===== config.mk =====
export PLATFORM = asap7
export DESIGN_NAME = writeback_stage
export DESIGN_NICKNAME = d
export VERILOG_FILES = /design/src/rtl/writeback_stage.sv
export SDC_FILE = /design/constraint.sdc
export NUM_CORES = 1
export LEC_CHECK = 0
export ABC_AREA = 1
export CORE_ASPECT_RATIO = 1.1
export CORE_MARGIN = 1
export CORE_UTILIZATION = 29
export CORNER = BC
export DETAILED_ROUTE_END_ITERATION = 7
export DONT_BUFFER_PORTS = 1
export GPL_TIMING_DRIVEN = 0
export PLACE_DENSITY = 0.51
export SLEW_MARGIN = 20
export SYNTH_ARGS = -nofsm -noshare
export SYNTH_HDL_FRONTEND = slang
export SYNTH_SLANG_ARGS = --single-unit

===== constraint.sdc =====
# times in ps, capacitances in fF
create_clock -name clk -period 1020 [get_ports clk]
set_clock_uncertainty 5 [all_clocks]
set_input_delay 51 -clock clk [delete_from_list [all_inputs] [get_ports clk]]
set_output_delay 51 -clock clk [all_outputs]
set_load 2 [all_outputs]

===== src/rtl/writeback_stage.sv =====
// MEM/WB pipeline register and writeback mux for the RISC-V core.
// Handles load extraction, the register-file write port, forwarding taps, the retire counter and the sticky load-fault flag.
module writeback_stage #(
    parameter int CNT_W    = 32,
    parameter bit X0_GUARD = 1'b1
) (
    input  logic             clk,
    input  logic             rst,
    input  logic             mem_valid,
    input  logic             mem_reg_write,
    input  logic [4:0]       mem_rd,
    input  logic [1:0]       mem_result_src,
    input  logic [2:0]       mem_funct3,
    input  logic [31:0]      mem_alu_result,
    input  logic [31:0]      mem_read_data,
    input  logic [31:0]      mem_pc_plus4,
    input  logic             stall_wb,
    input  logic             flush_wb,
    input  logic             fault_clr,
    output logic [4:0]       rf_a3,
    output logic [31:0]      rf_wd3,
    output logic             rf_we3,
    output logic             fwd_valid,
    output logic [4:0]       fwd_rd,
    output logic [31:0]      fwd_data,
    output logic [CNT_W-1:0] retire_count,
    output logic             load_fault,
    output logic [31:0]      fault_addr
);

    logic             wb_valid_q, wb_valid_d;
    logic             wb_reg_write_q, wb_reg_write_d;
    logic [4:0]       wb_rd_q, wb_rd_d;
    logic [1:0]       wb_result_src_q, wb_result_src_d;
    logic [2:0]       wb_funct3_q, wb_funct3_d;
    logic [31:0]      wb_alu_result_q, wb_alu_result_d;
    logic [31:0]      wb_read_data_q, wb_read_data_d;
    logic [31:0]      wb_pc_plus4_q, wb_pc_plus4_d;
    logic [CNT_W-1:0] retire_q, retire_d;
    logic             load_fault_q, load_fault_d;
    logic [31:0]      fault_addr_q, fault_addr_d;

    logic [1:0]  off;
    logic [7:0]  ld_byte;
    logic [15:0] ld_half;
    logic [31:0] ld_val;
    logic        fault_cond;
    logic        fault;
    logic [31:0] wd_mux;
    logic        we;

    always_comb begin
        wb_valid_d      = wb_valid_q;
        wb_reg_write_d  = wb_reg_write_q;
        wb_rd_d         = wb_rd_q;
        wb_result_src_d = wb_result_src_q;
        wb_funct3_d     = wb_funct3_q;
        wb_alu_result_d = wb_alu_result_q;
        wb_read_data_d  = wb_read_data_q;
        wb_pc_plus4_d   = wb_pc_plus4_q;
        if (flush_wb) begin
            wb_valid_d = 1'b0;
        end else if (!stall_wb) begin
            wb_valid_d      = mem_valid;
            wb_reg_write_d  = mem_reg_write;
            wb_rd_d         = mem_rd;
            wb_result_src_d = mem_result_src;
            wb_funct3_d     = mem_funct3;
            wb_alu_result_d = mem_alu_result;
            wb_read_data_d  = mem_read_data;
            wb_pc_plus4_d   = mem_pc_plus4;
        end
    end

    always_comb begin
        off     = wb_alu_result_q[1:0];
        ld_byte = 8'(wb_read_data_q >> {off, 3'b000});
        ld_half = off[1] ? wb_read_data_q[31:16] : wb_read_data_q[15:0];
        ld_val  = wb_read_data_q;
        fault_cond = 1'b1;
        case (wb_funct3_q)
            3'b000: begin ld_val = {{24{ld_byte[7]}}, ld_byte}; fault_cond = 1'b0;       end
            3'b100: begin ld_val = {24'd0, ld_byte};            fault_cond = 1'b0;       end
            3'b001: begin ld_val = {{16{ld_half[15]}}, ld_half}; fault_cond = off[0];    end
            3'b101: begin ld_val = {16'd0, ld_half};            fault_cond = off[0];     end
            3'b010: begin ld_val = wb_read_data_q;              fault_cond = (off != 2'd0); end
            default: begin ld_val = wb_read_data_q;             fault_cond = 1'b1;       end
        endcase
        fault = wb_valid_q && (wb_result_src_q == 2'b01) && fault_cond;

        case (wb_result_src_q)
            2'b01:   wd_mux = ld_val;
            2'b10:   wd_mux = wb_pc_plus4_q;
            default: wd_mux = wb_alu_result_q;
        endcase
        we = wb_valid_q && wb_reg_write_q && !fault && !(X0_GUARD && (wb_rd_q == 5'd0));
    end

    // A new fault in the same cycle as a clear re-arms the flag with the new address.
    always_comb begin
        retire_d     = retire_q;
        load_fault_d = load_fault_q;
        fault_addr_d = fault_addr_q;
        if (wb_valid_q && !stall_wb && !flush_wb)
            retire_d = retire_q + {{(CNT_W-1){1'b0}}, 1'b1};
        if (fault && !stall_wb) begin
            load_fault_d = 1'b1;
            if (!load_fault_q || fault_clr)
                fault_addr_d = wb_alu_result_q;
        end else if (fault_clr) begin
            load_fault_d = 1'b0;
            fault_addr_d = 32'd0;
        end
    end

    always_ff @(posedge clk or posedge rst) begin
        if (rst) begin
            wb_valid_q      <= 1'b0;
            wb_reg_write_q  <= 1'b0;
            wb_rd_q         <= 5'd0;
            wb_result_src_q <= 2'd0;
            wb_funct3_q     <= 3'd0;
            wb_alu_result_q <= 32'd0;
            wb_read_data_q  <= 32'd0;
            wb_pc_plus4_q   <= 32'd0;
            retire_q        <= '0;
            load_fault_q    <= 1'b0;
            fault_addr_q    <= 32'd0;
        end else begin
            wb_valid_q      <= wb_valid_d;
            wb_reg_write_q  <= wb_reg_write_d;
            wb_rd_q         <= wb_rd_d;
            wb_result_src_q <= wb_result_src_d;
            wb_funct3_q     <= wb_funct3_d;
            wb_alu_result_q <= wb_alu_result_d;
            wb_read_data_q  <= wb_read_data_d;
            wb_pc_plus4_q   <= wb_pc_plus4_d;
            retire_q        <= retire_d;
            load_fault_q    <= load_fault_d;
            fault_addr_q    <= fault_addr_d;
        end
    end

    assign rf_a3        = wb_rd_q;
    assign rf_wd3       = wd_mux;
    assign rf_we3       = we;
    assign fwd_valid    = we;
    assign fwd_rd       = wb_rd_q;
    assign fwd_data     = wd_mux;
    assign retire_count = retire_q;
    assign load_fault   = load_fault_q;
    assign fault_addr   = fault_addr_q;

endmodule


===== asap7_excerpts/config.mk =====
# Some lines of asap7/config.mk
# A value set with ?= is a default, which the design's own settings replace.
export DONT_USE_CELLS          = *x1p*_ASAP7* *xp*_ASAP7*
export DONT_USE_CELLS          += SDF* ICG*
export IO_PLACER_H             ?= M4
export IO_PLACER_V             ?= M5
export PLACE_DENSITY ?= 0.60
export MIN_ROUTING_LAYER       ?= M2
export MIN_CLK_ROUTING_LAYER   ?= M4
export MAX_ROUTING_LAYER       ?= M7

===== asap7_excerpts/tech.lef =====
# Some lines of asap7/lef/asap7_tech_1x_201209.lef
LAYER M2
  TYPE ROUTING ;
  DIRECTION HORIZONTAL ;
  WIDTH 0.018 ;
  PITCH 0.045 0.036 ;
END M2
LAYER M3
  TYPE ROUTING ;
  DIRECTION VERTICAL ;
  PITCH 0.036 ;
  WIDTH 0.018 ;
END M3
LAYER M4
  TYPE ROUTING ;
  DIRECTION HORIZONTAL ;
  PITCH 0.048 ;
  WIDTH 0.024 ;
END M4
LAYER M5
  TYPE ROUTING ;
  DIRECTION VERTICAL ;
  PITCH 0.048 ;
  WIDTH 0.024 ;
END M5
LAYER M6
  TYPE ROUTING ;
  DIRECTION HORIZONTAL ;
  PITCH 0.064 ;
  WIDTH 0.032 ;
END M6
LAYER M7
  TYPE ROUTING ;
  DIRECTION VERTICAL ;
  PITCH 0.064 ;
  WIDTH 0.032 ;
  TYPE ROUTING ;
  DIRECTION VERTICAL ;
END M7
# Some lines of asap7/lef/asap7sc7p5t_28_R_1x_220121a.lef
SITE asap7sc7p5t
  CLASS CORE ;
  SIZE 0.054 BY 0.270 ;
END asap7sc7p5t

===== asap7_excerpts/setRC.tcl =====
# Some lines of asap7/setRC.tcl
# kohm/um and fF/um, for estimates until the routed wires are extracted.
set_layer_rc -layer M2 -resistance 4.62311E-02 -capacitance 1.84542E-01
set_layer_rc -layer M3 -resistance 3.63251E-02 -capacitance 1.53955E-01
set_layer_rc -layer M4 -resistance 2.03083E-02 -capacitance 1.89434E-01
set_layer_rc -layer M5 -resistance 1.93005E-02 -capacitance 1.71593E-01
set_layer_rc -layer M6 -resistance 1.18619E-02 -capacitance 1.76146E-01
set_layer_rc -layer M7 -resistance 1.25311E-02 -capacitance 1.47030E-01
set_wire_rc -signal -resistance 3.23151E-02 -capacitance 1.73323E-01
set_wire_rc -clock -resistance 5.13971E-02 -capacitance 1.44549E-01

===== asap7_excerpts/cells.lib =====
/* Excerpt of the cell library that the flow read, with its values unchanged. Cells: for some kinds
   of gate, the type with the most total area after synthesis (run 1). It also covers part of the
   worst setup path after synthesis (run 1). Some of that path's arcs have their delay table, with
   only the index points near the path's slews and loads. Where several tables fit an arc's edges,
   the slowest sets its delay; tables that set no delay on this path are left out. The other tables
   are samples, cut to their first index points. All files have the units and conditions of the
   first. Everything else is left out. */
/* asap7/lib/NLDM/asap7sc7p5t_AO_RVT_FF_nldm_211120.lib.gz */
library (asap7sc7p5t_AO_RVT_FF_nldm_211120) {
  delay_model : table_lookup;
  capacitive_load_unit (1,ff);
  leakage_power_unit : "1pW";
  time_unit : "1ps";
  voltage_unit : "1V";
  nom_temperature : 0;
  nom_voltage : 0.77;
  operating_conditions (PVT_0P77V_0C) {
    process : 1;
    temperature : 0;
    voltage : 0.77;
  }
  cell (AO21x1_ASAP7_75t_R) {
    area : 0.08748;
    leakage_power () {
      value : 82.0151;
    }
    pin (Y) {
      direction : output;
      function : "(A1 * A2) + (B)";
    }
    pin (A1) {
      direction : input;
      capacitance : 0.620008;
    }
    pin (A2) {
      direction : input;
      capacitance : 0.634173;
    }
    pin (B) {
      direction : input;
      capacitance : 0.634463;
    }
  }
}
/* asap7/lib/NLDM/asap7sc7p5t_INVBUF_RVT_FF_nldm_220122.lib.gz */
library (asap7sc7p5t_INVBUF_RVT_FF_nldm_211120) {
  lu_table_template (delay_template_7x7_x1) {
    variable_1 : input_net_transition;
    variable_2 : total_output_net_capacitance;
  }
  cell (BUFx3_ASAP7_75t_R) {
    area : 0.08748;
    pin (Y) {
      direction : output;
      function : "A";
      timing () {
        related_pin : "A";
        timing_sense : positive_unate;
        timing_type : combinational;
        cell_rise (delay_template_7x7_x1) {
          index_1 ("10, 20");
          index_2 ("5.76, 11.52");
          values ( \
            "17.6644, 22.9715", \
            "20.3944, 25.6585" \
          );
        }
      }
    }
    pin (A) {
      direction : input;
      capacitance : 0.693513;
    }
  }
  cell (INVx2_ASAP7_75t_R) {
    area : 0.05832;
    pin (Y) {
      direction : output;
      function : "!A";
      timing () {
        related_pin : "A";
        timing_sense : negative_unate;
        timing_type : combinational;
        cell_fall (delay_template_7x7_x1) {
          index_1 ("5, 10, 20");
          index_2 ("1.44, 2.88");
          values ( \
            "4.47426, 6.20442", \
            "5.5889, 7.70026", \
            "7.02784, 9.84565" \
          );
        }
      }
    }
    pin (A) {
      direction : input;
      capacitance : 1.32045;
    }
  }
}
/* asap7/lib/NLDM/asap7sc7p5t_OA_RVT_FF_nldm_211120.lib.gz */
library (asap7sc7p5t_OA_RVT_FF_nldm_211120) {
  lu_table_template (delay_template_7x7_x1) {
    variable_1 : input_net_transition;
    variable_2 : total_output_net_capacitance;
  }
  cell (OA21x2_ASAP7_75t_R) {
    area : 0.10206;
    pin (Y) {
      direction : output;
      function : "(A1 * B) + (A2 * B)";
      timing () {
        related_pin : "B";
        timing_sense : positive_unate;
        timing_type : combinational;
        when : "(A1 * !A2)";
        cell_rise (delay_template_7x7_x1) {
          index_1 ("20, 40");
          index_2 ("1.44, 2.88");
          values ( \
            "18.9316, 21.4773", \
            "21.713, 24.3251" \
          );
        }
      }
    }
    pin (A1) {
      direction : input;
      capacitance : 0.618357;
    }
    pin (A2) {
      direction : input;
      capacitance : 0.64849;
    }
    pin (B) {
      direction : input;
      capacitance : 0.636321;
    }
  }
}
/* asap7/lib/NLDM/asap7sc7p5t_SIMPLE_RVT_FF_nldm_211120.lib.gz */
library (asap7sc7p5t_SIMPLE_RVT_FF_nldm_250407) {
  lu_table_template (delay_template_7x7) {
    variable_1 : input_net_transition;
    variable_2 : total_output_net_capacitance;
  }
  power_lut_template (power_template_7x7) {
    variable_1 : input_transition_time;
    variable_2 : total_output_net_capacitance;
  }
  cell (NAND2x1_ASAP7_75t_R) {
    area : 0.08748;
    pin (Y) {
      direction : output;
      function : "(!A) + (!B)";
      timing () {
        related_pin : "B";
        timing_sense : negative_unate;
        timing_type : combinational;
        cell_fall (delay_template_7x7) {
          index_1 ("5, 10, 20");
          index_2 ("2.88, 5.76");
          values ( \
            "9.56679, 15.401", \
            "11.0664, 16.9149", \
            "13.8238, 19.9753" \
          );
        }
      }
    }
    pin (A) {
      direction : input;
      capacitance : 1.07898;
    }
    pin (B) {
      direction : input;
      capacitance : 1.08055;
    }
  }
  cell (NOR2x1_ASAP7_75t_R) {
    area : 0.08748;
    cell_leakage_power : 45.8729;
    leakage_power () {
      value : 45.8729;
    }
    pin (Y) {
      direction : output;
      function : "(!A * !B)";
      internal_power () {
        related_pin : "B";
        rise_power (power_template_7x7) {
          index_1 ("5, 10, 20");
          index_2 ("0.72, 1.44");
          values ( \
            "0.582777, 0.596245", \
            "0.567803, 0.578972", \
            "0.565157, 0.570824" \
          );
        }
      }
    }
    pin (A) {
      direction : input;
      capacitance : 1.08944;
    }
    pin (B) {
      direction : input;
      capacitance : 1.10419;
    }
  }
  cell (NOR3x1_ASAP7_75t_R) {
    area : 0.16038;
    pin (Y) {
      direction : output;
      function : "(!A * !B * !C)";
      timing () {
        related_pin : "A";
        timing_sense : negative_unate;
        timing_type : combinational;
        cell_fall (delay_template_7x7) {
          index_1 ("20, 40");
          index_2 ("0.72, 1.44, 2.88");
          values ( \
            "9.96783, 12.4951, 16.6124", \
            "12.5634, 15.8204, 21.1635" \
          );
        }
      }
    }
    pin (A) {
      direction : input;
      capacitance : 1.43523;
    }
    pin (B) {
      direction : input;
      capacitance : 1.39649;
    }
    pin (C) {
      direction : input;
      capacitance : 1.3572;
    }
  }
}
/* asap7/lib/NLDM/asap7sc7p5t_SEQ_RVT_FF_nldm_220123.lib */
library (asap7sc7p5t_SEQ_RVT_FF_nldm_220123) {
  power_lut_template (passive_power_template_7x1) {
    variable_1 : input_transition_time;
  }
  cell (DFFASRHQNx1_ASAP7_75t_R) {
    area : 0.37908;
    leakage_power () {
      value : 190.671;
    }
    pin (QN) {
      direction : output;
      function : "IQN";
    }
    pin (CLK) {
      direction : input;
      capacitance : 0.503152;
      internal_power () {
        when : "(!D * !RESETN * !SETN * !QN)";
        rise_power (passive_power_template_7x1) {
          index_1 ("5, 10");
          values ( \
            "0.3345, 0.32966" \
          );
        }
      }
    }
    pin (D) {
      direction : input;
      capacitance : 0.623429;
    }
    pin (RESETN) {
      direction : input;
      capacitance : 0.802909;
    }
    pin (SETN) {
      direction : input;
      capacitance : 1.16446;
    }
    ff (IQN,IQNN) {
      clear : "!SETN";
      clocked_on : "CLK";
      next_state : "!D";
      preset : "!RESETN";
    }
  }
}

### Cells and area after synthesis (run 1), for the excerpt's cell types

Cells by type
* DFFASRHQNx1: count 173, area 65.581 sq um
* NOR2x1: count 193, area 16.884 sq um
* AO21x1: count 116, area 10.148 sq um
* NAND2x1: count 56, area 4.899 sq um
* NOR3x1: count 23, area 3.689 sq um
* OA21x2: count 7, area 0.714 sq um
* BUFx3: count 8, area 0.700 sq um
* INVx2: count 3, area 0.175 sq um
* types not in the excerpt (21): count 472, area 42.996 sq um
* all cells: count 1051, area 145.785 sq um

### Slew, load and delay along the worst setup path after synthesis (run 1)

OpenSTA, ideal clock, no wires.

* kind: register to output
* clock arrival at the launching flip-flop: 0.0 ps

Arc by arc
* DFFASRHQNx1: pins CLK -> QN, edges rise -> rise, input transition 0.0 ps, fanout 1, output load 0.69 fF, cell delay 35.3 ps, output arrival 35.3 ps
* BUFx3: pins A -> Y, edges rise -> rise, input transition 13.3 ps, fanout 9, output load 6.20 fF, cell delay 19.0 ps, output arrival 54.3 ps
* INVx2: pins A -> Y, edges rise -> fall, input transition 15.6 ps, fanout 2, output load 1.54 fF, cell delay 6.6 ps, output arrival 60.8 ps
* NOR2x1: pins B -> Y, edges fall -> rise, input transition 7.6 ps, fanout 4, output load 2.42 fF, cell delay 11.3 ps, output arrival 72.1 ps
* OA21x2: pins B -> Y, edges rise -> rise, input transition 20.8 ps, fanout 1, output load 1.08 fF, cell delay 18.4 ps, output arrival 90.5 ps
* NAND2x1: pins B -> Y, edges rise -> fall, input transition 7.9 ps, fanout 2, output load 3.60 fF, cell delay 11.9 ps, output arrival 102.4 ps
* NOR2x2: pins B -> Y, edges fall -> rise, input transition 19.8 ps, fanout 7, output load 9.70 fF, cell delay 21.6 ps, output arrival 124.0 ps
* BUFx4f: pins A -> Y, edges rise -> rise, input transition 33.2 ps, fanout 10, output load 14.35 fF, cell delay 27.3 ps, output arrival 151.3 ps
* NOR3x1: pins A -> Y, edges rise -> fall, input transition 25.0 ps, fanout 1, output load 1.08 fF, cell delay 12.0 ps, output arrival 163.3 ps
* OAI21x1: pins A2 -> Y, edges fall -> rise, input transition 15.7 ps, fanout 2, output load 2.58 fF, cell delay 15.0 ps, output arrival 178.2 ps
* BUFx2: pins A -> Y, edges rise -> rise, input transition 26.3 ps, fanout 1, output load 2.00 fF, cell delay 19.2 ps, output arrival 197.4 ps

* arrival time: 197.4 ps
* data required time: 964.0 ps
* setup slack: 766.6 ps

==> results of run 1 <==
==> worst max-delay path: cells and delay by family (launching register included) <==
family	cells	cell delay [ps]
DFF	1	53
and+or+nand+nor	2	62
buffers and inverters	2	59
AOI/OAI and AO/OA	2	42
==> per-layer routing <==
layer,routed length [µm],up-vias,share of wire (%)
M1,-,3952,-
M2,1630,5870,39
M3,1930,614,47
M4,387,171,9.4
M5,175,2,4.2
M6,0,0,0
M7,0,-,0
==> synthesized netlist by cell type, types with 5 or more instances <==
master / count
AND2x2: 16
AND3x1: 8
AO21x1: 116
AO22x1: 8
AOI21x1: 15
AOI22x1: 25
BUFx2: 77
BUFx3: 8
DFFASRHQNx1: 173
INVx1: 161
NAND2x1: 56
NAND3x1: 39
NOR2x1: 193
NOR2x2: 5
NOR3x1: 23
OA21x2: 7
OA22x2: 7
OAI21x1: 74
OAI22x1: 7
XOR2x2: 13
==> worst paths after layout <==
kind,slack (ps),cells after the start,to
worst max register to register,794,7,fault_addr[13]$_DFFE_PP0P_
worst min register to register,33,1,fault_addr[19]$_DFFE_PP0P_
min in group clk,4,3,wb_pc_plus4_q[5]$_DFFE_PP0P_
worst min-delay path,3,3,wb_pc_plus4_q[4]$_DFFE_PP0P_
worst max-delay path,673,6,rf_wd3[19]
max in group asynchronous,913,4,fault_addr[24]$_DFFE_PP0P_
==> sequential cells by signal (all words and copies together), names as in the netlist <==
register,flops
wb_alu_result_q,32
wb_pc_plus4_q,32
wb_valid_q,1
fault_addr,32
retire_count,32
wb_funct3_q,3
wb_read_data_q,32
wb_result_src_q,2
fwd_rd,5
load_fault,1
wb_reg_write_q,1
==> layout make-up <==
cell class | instances | share of cell area, %
clock buffer | 23 | 3.48
timing repair buffer | 224 | 9.45
tap | 172 | 2.74
buffer | 91 | 3.89
sequential | 173 | 35.8
inverter | 165 | 3.99
tie | 173 | 4.13
multi-input combinational | 621 | 35.9
clock inverter | 9 | 0.700
==> cell families (layout without fill, tap and decap cells) <==
logic type	after synthesis	in the layout	share of synthesized area [%]
AND/OR/NAND/NOR	348	348	24.4
buffers and inverters	256	512	9.89
XOR/XNOR	13	13	1.43
other	1	173	0.0300
flip-flops	173	173	45.0
AO/OA/AOI/OAI	260	260	19.3
==> per-stage QoR <==
stage / instances / worst slack, ps / power (µW) / hold slack, ps
after floorplan: 1223 / 638 / 427 / 31.9
after global placement: 1395 / 511 / 457 / 33.0
after detailed placement: 1399 / 737 / 457 / 33.5
after CTS: 1651 / 667 / 796 / 0.765
after global routing: 1651 / 658 / 816 / 0.805
final: 1651 / 673 / 788 / 3.27
==> power groups by stage <==
stage,logic (µW),registers (µW),clock network [µW]
6_report,242,243,303
4_1_cts,244,243,309
3_3_place_gp,208,249,0
2_1_floorplan,183,244,0
3_5_place_dp,211,246,0
5_1_grt,254,244,318
==> layout by cell type (no fill, tap or decap), types with 2 or more instances in the layout <==
master,count
BUFx8,4
OAI21x1,74
OA21x2,7
NAND2x1,56
AO21x1,116
OAI22x1,7
AOI22x1,25
BUFx2,298
NAND2x2,4
TIEHIx1,173
OA22x2,7
BUFx4f,2
AOI21x1,15
AO22x1,8
BUFx12,2
AND4x1,3
INVx2,3
NOR2x1,193
INVx3,5
BUFx6f,4
XOR2x2,13
AND3x1,8
BUFx3,8
DFFASRHQNx1,173
NOR3x1,23
AND2x2,16
NOR2x2,5
NAND3x1,39
BUFx16f,20
INVx5,3
INVx1,160
==> reports/qor.yml, run 1 <==
logic_synthesis:
  seq_area_frac_synth_pct: 45.0
  synthCells: 1051
  synth_top_cell_by_area: "DFFASRHQNx1"
  synth_cell_types: 29
  syn_area_um2: 146
  ys.flop_type: "DFFASRHQNx1"
  synth_async_sr_flop_share_pct: 100
  ys_warn_count: 1
  synth_top_area_share_pct: 45.0
  ys_top_cells_by_area: "DFFASRHQNx1 (45%), NOR2x1 (12%), AO21x1 (7.0%)"
  syn_area_per_cell_um2: 0.139
  synth.ff_latch_count: 173
outcome:
  outcome: "completed"
global_routing:
  grt_usage_pct: 8.43
  grt.busiest_layer: "M2"
  grt_pass1_wl_mm: 6.07
  grt_overflow_total: 0
  grt_max_degree: 48
  grt_pass1_vias: 10145
  globalRoutem2Util_pct: 18.9
  grt_use_m3_pct: 16.3
  grt.m4_usage_pct: 3.72
cts:
  post-cts-setup-buffer-count: 0
  cts.htree.levels: 4
  cts-root-buf: "BUFx8"
  clk_latency_ps: 65
  cts_resized: 0
  clockBufferDepth: 2
  cts_tree: "done"
  ctsHoldBuffers: 220
  cts_buffers: 17
  cts_sinks: 173
  clk_pin_slew_ps: 12
timing:
  tightestPinTransition_ps: 94.5
  min_period_ps: 347
  finalHoldViolations: 0
  fin_crit_sh_pct: 34.1
  rsz0062_at_grt: "false"
  setup_tns_ps: 0
  final_max_slew_viol_count: 0
  setup_violations: 0
  maxSlewHeadroom_pct: 70.5
  timing.fmax_mhz: 2880
layout:
  fin_nets: 1579
  drive_gt1_share_pct: 27.3
  fillers: 2536
  postLayoutCoreUtil_pct: 37.0
  area.sequential_um2: 65.6
  fin_area_um2: 183
  syn_to_final_growth_pct: 25.8
  multi_input_area_um2: 65.7
  num_antenna_cells: 0
pwr:
  p_comb_share_pct: 30.7
  irDropWorstVdd_mv: 2.78
  powerDensity_nw_per_um2: 4300
  p_int_uw: 502
  netSwitchingPower_uw: 285
  pwr-share-seq_pct: 30.8
  p_leak_uw: 0.0850
  netSwitchingFraction_pct: 36.2
  power.share.clock_pct: 38.5
setup_path:
  cp.arrival_ps: 291
  required_ps: 964
  cp_cell_sequence: "NOR2x2 > NOR2x1 > BUFx2 > AOI22x1 > OAI21x1 > BUFx2"
  cp_max_fo: 10
  critPathLaunch: "wb_result_src_q[0]$_DFFE_PP0P_"
  r2r_start: "wb_result_src_q[0]$_DFFE_PP0P_"
  cp_slowest_stage_delay_ps: 53
  end_kind: "output port"
  critPathLaunchType: "flip-flop"
  cpMaxStageDelayCell: "DFFASRHQNx1"
  crit_type: "flip-flop to output port"
  path_common_cell: "BUFx2"
die:
  std_cell_rows: 86
  pin_count: 254
  die_w_um: 23.4
  core_area_um2: 495
  die-area_um2: 596
  fp.dieH_um: 25.5
  start_util_pct: 29.4
placement:
  place_area_um2: 160
  portBuffers: 0
  place_congestion: 0.562
  hpwl_mm: 3.21
drt:
  drtIter0Drc: 170
  firstDrtPassIters: 2
  wl_per_cell_um: 2.50
  drc: 0
  wirelength_mm: 4.12
  ant_nets: 0
  vias: 10609
  vias_per_cell: 6.43
job:
  drv_cap: 0
worst_hold_path:
  min_path_type: "primary input to asynchronous set/reset pin"
(Power assumes the default switching activity.)
==> run 2, diff against run 1 <==
--- a/config.mk
+++ b/config.mk
@@ -5,7 +5,7 @@
 export SDC_FILE = /design/constraint.sdc
 export NUM_CORES = 1
 export LEC_CHECK = 0
-export ABC_AREA = 1
+export ABC_AREA = 0
 export CORE_ASPECT_RATIO = 1.1
 export CORE_MARGIN = 1
 export CORE_UTILIZATION = 29
==> constraint.sdc (replaced) <==
# times in ps, capacitances in fF
create_clock -name clk -period 330 [get_ports clk]
set_clock_uncertainty 5 [all_clocks]
set_input_delay 16.5 -clock clk [delete_from_list [all_inputs] [get_ports clk]]
set_output_delay 16.5 -clock clk [all_outputs]
set_load 2 [all_outputs]
==> reports/qor.yml, run 2 <==
drt:
  wl_m2_mm: 1.67  # +2.5%
  vias_per_cell: 6.37  # -0.80%
  drc: 0  # unchanged
  vias: 11927  # +12%
  top_layer_used: "M5"
  ant_nets: 0  # unchanged
  m3_wirelength_mm: 2.07  # +7.0%
  wirelength_mm: 4.21  # +2.1%
  drtIter0Drc: 234  # +38%
  wl_per_cell_um: 2.25  # -9.9%
  wl_m4_um: 340  # -12%
  firstDrtPassIters: 3  # +1
cts:
  cts_tree: "done"
  cts-root-buf: "BUFx8"
  clockBufferDepth: 2  # unchanged
  cts_resized: 0  # unchanged
  cts.htree.levels: 4  # unchanged
  cts_sinks: 173  # unchanged
  cts_buffers: 17  # unchanged
  clk_pin_slew_ps: 11  # about the same
  clk_latency_ps: 65  # about the same
setup_path:
  path_common_cell: "BUFx2"
  r2r_start: "wb_valid_q$_DFFE_PP0P_"
  rrSetupSlack_ps: 90  # -704 ps
  cp_max_fo: 10  # unchanged
  critPathLaunchType: "flip-flop"
  cp.arrival_ps: 291  # about the same
  reg2reg_depth: 5  # -2
  cp_cell_sequence: "BUFx2 > OA21x2 > OA211x2 > OR4x1 > AO32x1 > BUFx2"
  cp_slowest_stage_delay_ps: 49  # -4 ps
  reg2reg_to: "retire_count[29]$_DFFE_PP0P_"
  crit_type: "flip-flop to output port"
  end_kind: "output port"
  required_ps: 309  # -655 ps
  cpMaxStageDelayCell: "DFFASRHQNx1"
die:
  start_util_pct: 29.4  # -0.081 points
  std_cell_rows: 84  # -2.3%
  pin_count: 254  # unchanged
  core_area_um2: 472  # -4.8%
  die_w_um: 22.8  # -2.3%
  fp.dieH_um: 24.9  # -2.4%
  die-area_um2: 569  # -4.7%
timing:
  tightestPinTransition_ps: 251  # +157 ps
  timing.fmax_mhz: 3200
  fin_ws_ps: 17.6  # -655 ps
  worst_hold_slack_ps: -2.12  # -5.39 ps
  setup_tns_ps: 0  # unchanged
  min_period_ps: 312
  maxSlewHeadroom_pct: 21.5  # -49 points
  final_max_slew_viol_count: 0  # unchanged
  fin_crit_sh_pct: 94.7
  finalHoldViolations: 1  # +1
  setup_violations: 0  # unchanged
  rsz0062_at_grt: "false"
placement:
  place_congestion: 0.596  # +5.9%
  hpwl_mm: 3.16  # -1.6%
  place_ws_ps: 89.3  # -647 ps
  dp.cells: 1313  # -6.1%
  portBuffers: 0  # unchanged
logic_synthesis:
  syn_area_um2: 138  # -5.1%
  synthCells: 971  # -7.6%
  synth_top_area_share_pct: 47.4  # +2.4 points
  synth.ff_latch_count: 173  # unchanged
  seq_area_frac_synth_pct: 47.4  # +2.4 points
  synth_most_common_cell: "DFFASRHQNx1"
  ys_top_cells_by_area: "DFFASRHQNx1 (47%), NAND2x1 (9.7%), OA21x2 (9.7%)"
  synth_cell_types: 31  # +6.9%
  synth_commonest_cells: "DFFASRHQNx1 (173), NAND2x1 (153), OA21x2 (131), INVx1 (115), BUFx2 (101)"
  syn_area_per_cell_um2: 0.143  # +2.8%
  synth_async_sr_flop_share_pct: 100  # unchanged
  ys_warn_count: 1  # unchanged
  synth_top_cell_by_area: "DFFASRHQNx1"
  ys.flop_type: "DFFASRHQNx1"
outcome:
  violations: "negative hold slack"
  outcome: "finished with violations"
pwr:
  irDropWorstVdd_mv: 5.28  # +90%
  p_leak_uw: 0.101  # +18%
  powerDensity_nw_per_um2: 12900  # +200%
  total_power_uw: 2530  # +220%
layout:
  final_common_cell: "BUFx2"
  fin_nets: 1805  # +14%
  drive_gt1_share_pct: 51.2  # +24 points
  syn_to_final_growth_pct: 42.0
  stdcell_count: 1871  # +13%
  mostFrequentLayoutCells: "BUFx2 (632), DFFASRHQNx1 (173), TIEHIx1 (173), NAND2x1 (153), OA21x2 (131)"
  postLayoutCoreUtil_pct: 41.7  # +4.7 points
  num_antenna_cells: 0  # unchanged
global_routing:
  grt_usage_pct: 8.76  # +0.33 points
  grt_pass1_wl_mm: 6.08  # about the same
  grt_max_degree: 63  # +31%
  grt_pass1_vias: 10137  # -0.079%
  grt_overflow_total: 0  # unchanged
job:
  drv_cap: 0  # unchanged
worst_hold_path:
  min_path_type: "primary input to asynchronous set/reset pin"
run 2: cell types whose count changed in the layout (fill, tap and decap cells not counted), sizes merged, moves of 25 or more:
cell	delta
OR3	+53
OAI21	-28
OA21	+124
AO221	+26
INV	-48
AOI22	-25
AO21	-103
NOR2	-189
NAND3	-39
XNOR2	+25
BUF	+317
NAND2	+93
run 2: critical path, delay by kind of cell, from the launching register on:
| kind | cells | cell delay (ps) |
|---|---|---|
| buf+inv | 2 | 53 |
| flops | 1 | 49 |
| compound gates | 3 | 87 |
| simple gates | 1 | 30 |
run 2: final cells by class:
| cell class | count | area (µm²) |
|---|---|---|
| buffer | 104 | 7.63 |
| clock buffer | 21 | 5.70 |
| clock inverter | 9 | 0.787 |
| fill | 2557 | 275 |
| inverter | 115 | 5.09 |
| multi-input combinational | 578 | 60.1 |
| sequential | 173 | 65.6 |
| tap | 168 | 4.90 |
| tie | 173 | 7.57 |
| timing repair buffer | 530 | 39.1 |
run 2: cells by family after synthesis:
family | synth area share, %
compound gates | 22.3
buf+inv | 9.14
simple gates | 18.2
flops | 47.4
other cells | 0.0316
xor+xnor | 2.97
run 2: worst max-delay path by stage:
stage | slack [ps] | start | cells past startpoint | endpoint
after floorplan | 110 | wb_alu_result_q[0]$_DFFE_PP0P_ | 8 | rf_wd3[21]
after global placement | 84 | rst | 1 | fwd_rd[4]$_DFFE_PP0P_
after detailed placement | 89 | wb_alu_result_q[0]$_DFFE_PP0P_ | 7 | rf_wd3[3]
after CTS | 20 | wb_alu_result_q[0]$_DFFE_PP0P_ | 7 | rf_wd3[3]
after global routing | 8 | wb_funct3_q[0]$_DFFE_PP0P_ | 8 | rf_wd3[23]
final | 18 | wb_funct3_q[1]$_DFFE_PP0P_ | 6 | rf_wd3[2]
run 2: timing repair:
| item | CTS | global route |
|---|---|---|
| hold buffers | 270 | 258 |
| endpoints found under the hold margin | 257 | 96 |
| setup buffers | 0 | 0 |
run 2: where the power goes:
group | leakage (µW) | switching [µW] | internal, µW | total (µW)
clock | 0.00624 | 351 | 507 | 857
sequential | 0.0202 | 94.5 | 736 | 830
combinational | 0.0740 | 409 | 438 | 846
total | 0.101 | 854 | 1680 | 2530
run 2: metal layers:
layer	up-vias	track usage, %
M1	4460	-
M2	6654	19.6
M3	673	17.3
M4	140	3.20
M5	0	2.75
M6	0	0
M7	-	0
run 2: stage by stage:
| stage | instance area (µm²) | hold slack [ps] |
|---|---|---|
| after floorplan | 146 | 7.15 |
| after global placement | 151 | 7.72 |
| after detailed placement | 152 | 4.98 |
| after CTS | 178 | -28.0 |
| after global routing | 197 | -0.464 |
| final | 197 | -2.12 |
==> run 3, diff against run 2 <==
--- a/config.mk
+++ b/config.mk
@@ -5,7 +5,7 @@
 export SDC_FILE = /design/constraint.sdc
 export NUM_CORES = 1
 export LEC_CHECK = 0
-export ABC_AREA = 0
+export ABC_AREA = 1
 export CORE_ASPECT_RATIO = 1.1
 export CORE_MARGIN = 1
 export CORE_UTILIZATION = 29
==> reports/qor.yml, run 3 (synthesized netlist as in run 1, its figures left out) <==
outcome:
  outcome: "completed"
layout:
  syn_to_final_growth_pct: 42.0  # about the same
  fillers: 2551  # -0.23%
  fin_nets: 1913  # +6.0%
  num_antenna_cells: 0  # unchanged
  area.sequential_um2: 65.6  # unchanged
  final_common_cell: "BUFx2"
  mostFrequentLayoutCells: "BUFx2 (634), NOR2x1 (193), DFFASRHQNx1 (173), TIEHIx1 (173), INVx1 (160)"
  drive_gt1_share_pct: 40.7  # -10 points
  multi_input_area_um2: 65.7  # +9.3%
die:
  start_util_pct: 29.4  # +0.081 points
  std_cell_rows: 86  # +2.4%
  core_area_um2: 495  # +5.0%
  pin_count: 254  # unchanged
  die-area_um2: 596  # +4.9%
  die_w_um: 23.4  # +2.4%
  fp.dieH_um: 25.5  # +2.4%
global_routing:
  grt_pass1_wl_mm: 6.21  # +2.3%
  grt_pass1_vias: 10547  # +4.0%
  grt_max_degree: 63  # unchanged
  grt_overflow_total: 0  # unchanged
  grt_usage_pct: 8.64  # -0.12 points
placement:
  hpwl_mm: 3.19  # +0.82%
  portBuffers: 0  # unchanged
  place_congestion: 0.562  # -5.6%
timing:
  setup_violations: 0  # unchanged
  timing.fmax_mhz: 3190  # -0.36%
  finalHoldViolations: 0  # -1
  fin_crit_sh_pct: 95.0  # +0.34 points
  maxSlewHeadroom_pct: 31.7  # +10 points
  rsz0062_at_grt: "false"
  final_max_slew_viol_count: 0  # unchanged
  min_period_ps: 314  # +1.13 ps
  tightestPinTransition_ps: 219  # -32.8 ps
  setup_tns_ps: 0  # unchanged
pwr:
  irDropWorstVdd_mv: 8.47  # +60%
  total_power_uw: 2550  # +0.64%
  netSwitchingFraction_pct: 36.2  # +2.5 points
  netSwitchingPower_uw: 922  # +8.0%
  pwr-share-seq_pct: 29.4  # -3.4 points
  p_int_uw: 1630  # -3.1%
  powerDensity_nw_per_um2: 12300  # -4.5%
  p_leak_uw: 0.0987  # -1.8%
  power.share.clock_pct: 36.1  # +2.3 points
  p_comb_share_pct: 34.5  # +1.1 points
setup_path:
  crit_type: "flip-flop to output port"
  rrSetupSlack_ps: 109  # +19 ps
  r2r_start: "wb_result_src_q[0]$_DFFE_PP0P_"
  cp_max_fo: 10  # unchanged
  required_ps: 309  # about the same
  reg2reg_depth: 8  # +3
  cp.arrival_ps: 292  # about the same
  end_kind: "output port"
  critPathLaunchType: "flip-flop"
  reg2reg_to: "fault_addr[29]$_DFFE_PP0P_"
cts:
  cts_resized: 0  # unchanged
  cts-root-buf: "BUFx8"
  cts.htree.levels: 4  # unchanged
  cts_buffers: 17  # unchanged
  cts_sinks: 173  # unchanged
  cts_tree: "done"
  clk_pin_slew_ps: 11  # about the same
  clk_latency_ps: 64  # -2 ps
  clockBufferDepth: 2  # unchanged
drt:
  firstDrtPassIters: 3  # unchanged
  wl_per_cell_um: 2.20  # -2.1%
  vias_per_cell: 6.11  # -4.1%
  ant_nets: 0  # unchanged
  vias: 12137  # +1.8%
  drtIter0Drc: 216  # -7.7%
  wirelength_mm: 4.37  # +3.9%
  drc: 0  # unchanged
worst_hold_path:
  min_path_type: "primary input to asynchronous set/reset pin"
job:
  drv_cap: 0  # unchanged
-- run 3: cell count changes in the layout (fill, tap and decap cells not counted), moves of 26 or more --
cell	before	now
NAND3x1	0	39
NOR2x1	9	193
OR3x1	47	0
OAI21x1	46	74
INVx1	114	160
OA21x2	131	7
NAND2x1	153	56
AO221x1	26	0
AO21x1	13	116
-- run 3: worst max path at each step --
| stage | start | to | slack (ps) | cells after the start |
|---|---|---|---|---|
| global placement | rst | fault_addr[25]$_DFFE_PP0P_ | 78 | 1 |
| detailed placement | wb_result_src_q[0]$_DFFE_PP0P_ | rf_wd3[19] | 81 | 6 |
| global route | wb_result_src_q[0]$_DFFE_PP0P_ | rf_wd3[19] | 5 | 6 |
| CTS | wb_result_src_q[0]$_DFFE_PP0P_ | rf_wd3[19] | 10 | 6 |
| finish | wb_result_src_q[0]$_DFFE_PP0P_ | rf_wd3[19] | 16 | 6 |
| floorplan | wb_funct3_q[1]$_DFFE_PP0P_ | rf_wd3[30] | 111 | 10 |
-- run 3: layout make-up --
cell class              count  area share (%)
multi-input cells         621            31.8
flip-flops and latches    173            31.7
repair buffers            558            19.9
tie cells                 173            3.65
inverters                 165            3.55
plain buffers              91            3.44
clock buffers              22            2.96
well taps                 172            2.42
clock inverters            10           0.655
-- run 3: power by group through the flow --
stage | combinational, µW | clock (µW) | sequential, µW
floorplan | 565 | 0 | 751
global placement | 644 | 0 | 765
detailed placement | 649 | 0 | 760
CTS | 776 | 936 | 750
global route | 922 | 963 | 756
finish | 880 | 920 | 751
-- run 3: layer usage --
layer / up-vias / wire, µm / GRT usage (%)
M7: - / 0 / 0
M6: 0 / 0 / 0
M5: 0 / 170 / 2.86
M4: 165 / 357 / 3.65
M3: 689 / 2130 / 16.7
M2: 6663 / 1720 / 19.2
M1: 4620 / - / -
-- run 3: repair_timing --
item / CTS / global route
setup buffers: 0 / 0
endpoints found under the hold margin: 301 / 89
hold buffers: 289 / 267
-- run 3: through the flow --
| stage | instances | area [µm²] | hold slack, ps | worst slack [ps] | utilization (%) |
|---|---|---|---|---|---|
| after floorplan | 1223 | 153 | 14.4 | 111 | - |
| after global placement | 1395 | 158 | 14.5 | 78.3 | 32.0 |
| after detailed placement | 1397 | 159 | 7.06 | 81.5 | 32.1 |
| after CTS | 1718 | 188 | -32.4 | 10.2 | 37.9 |
| after global routing | 1985 | 207 | 4.54 | 5.22 | 41.8 |
| final | 1985 | 207 | 3.63 | 16.4 | 41.8 |
-- run 3: critical path: stages (launching register included) --
cell	delay, ps
DFFASRHQNx1	54
NOR2x2	30
NOR2x1	34
BUFx2	39
AOI22x1	23
OAI21x1	18
BUFx2	22
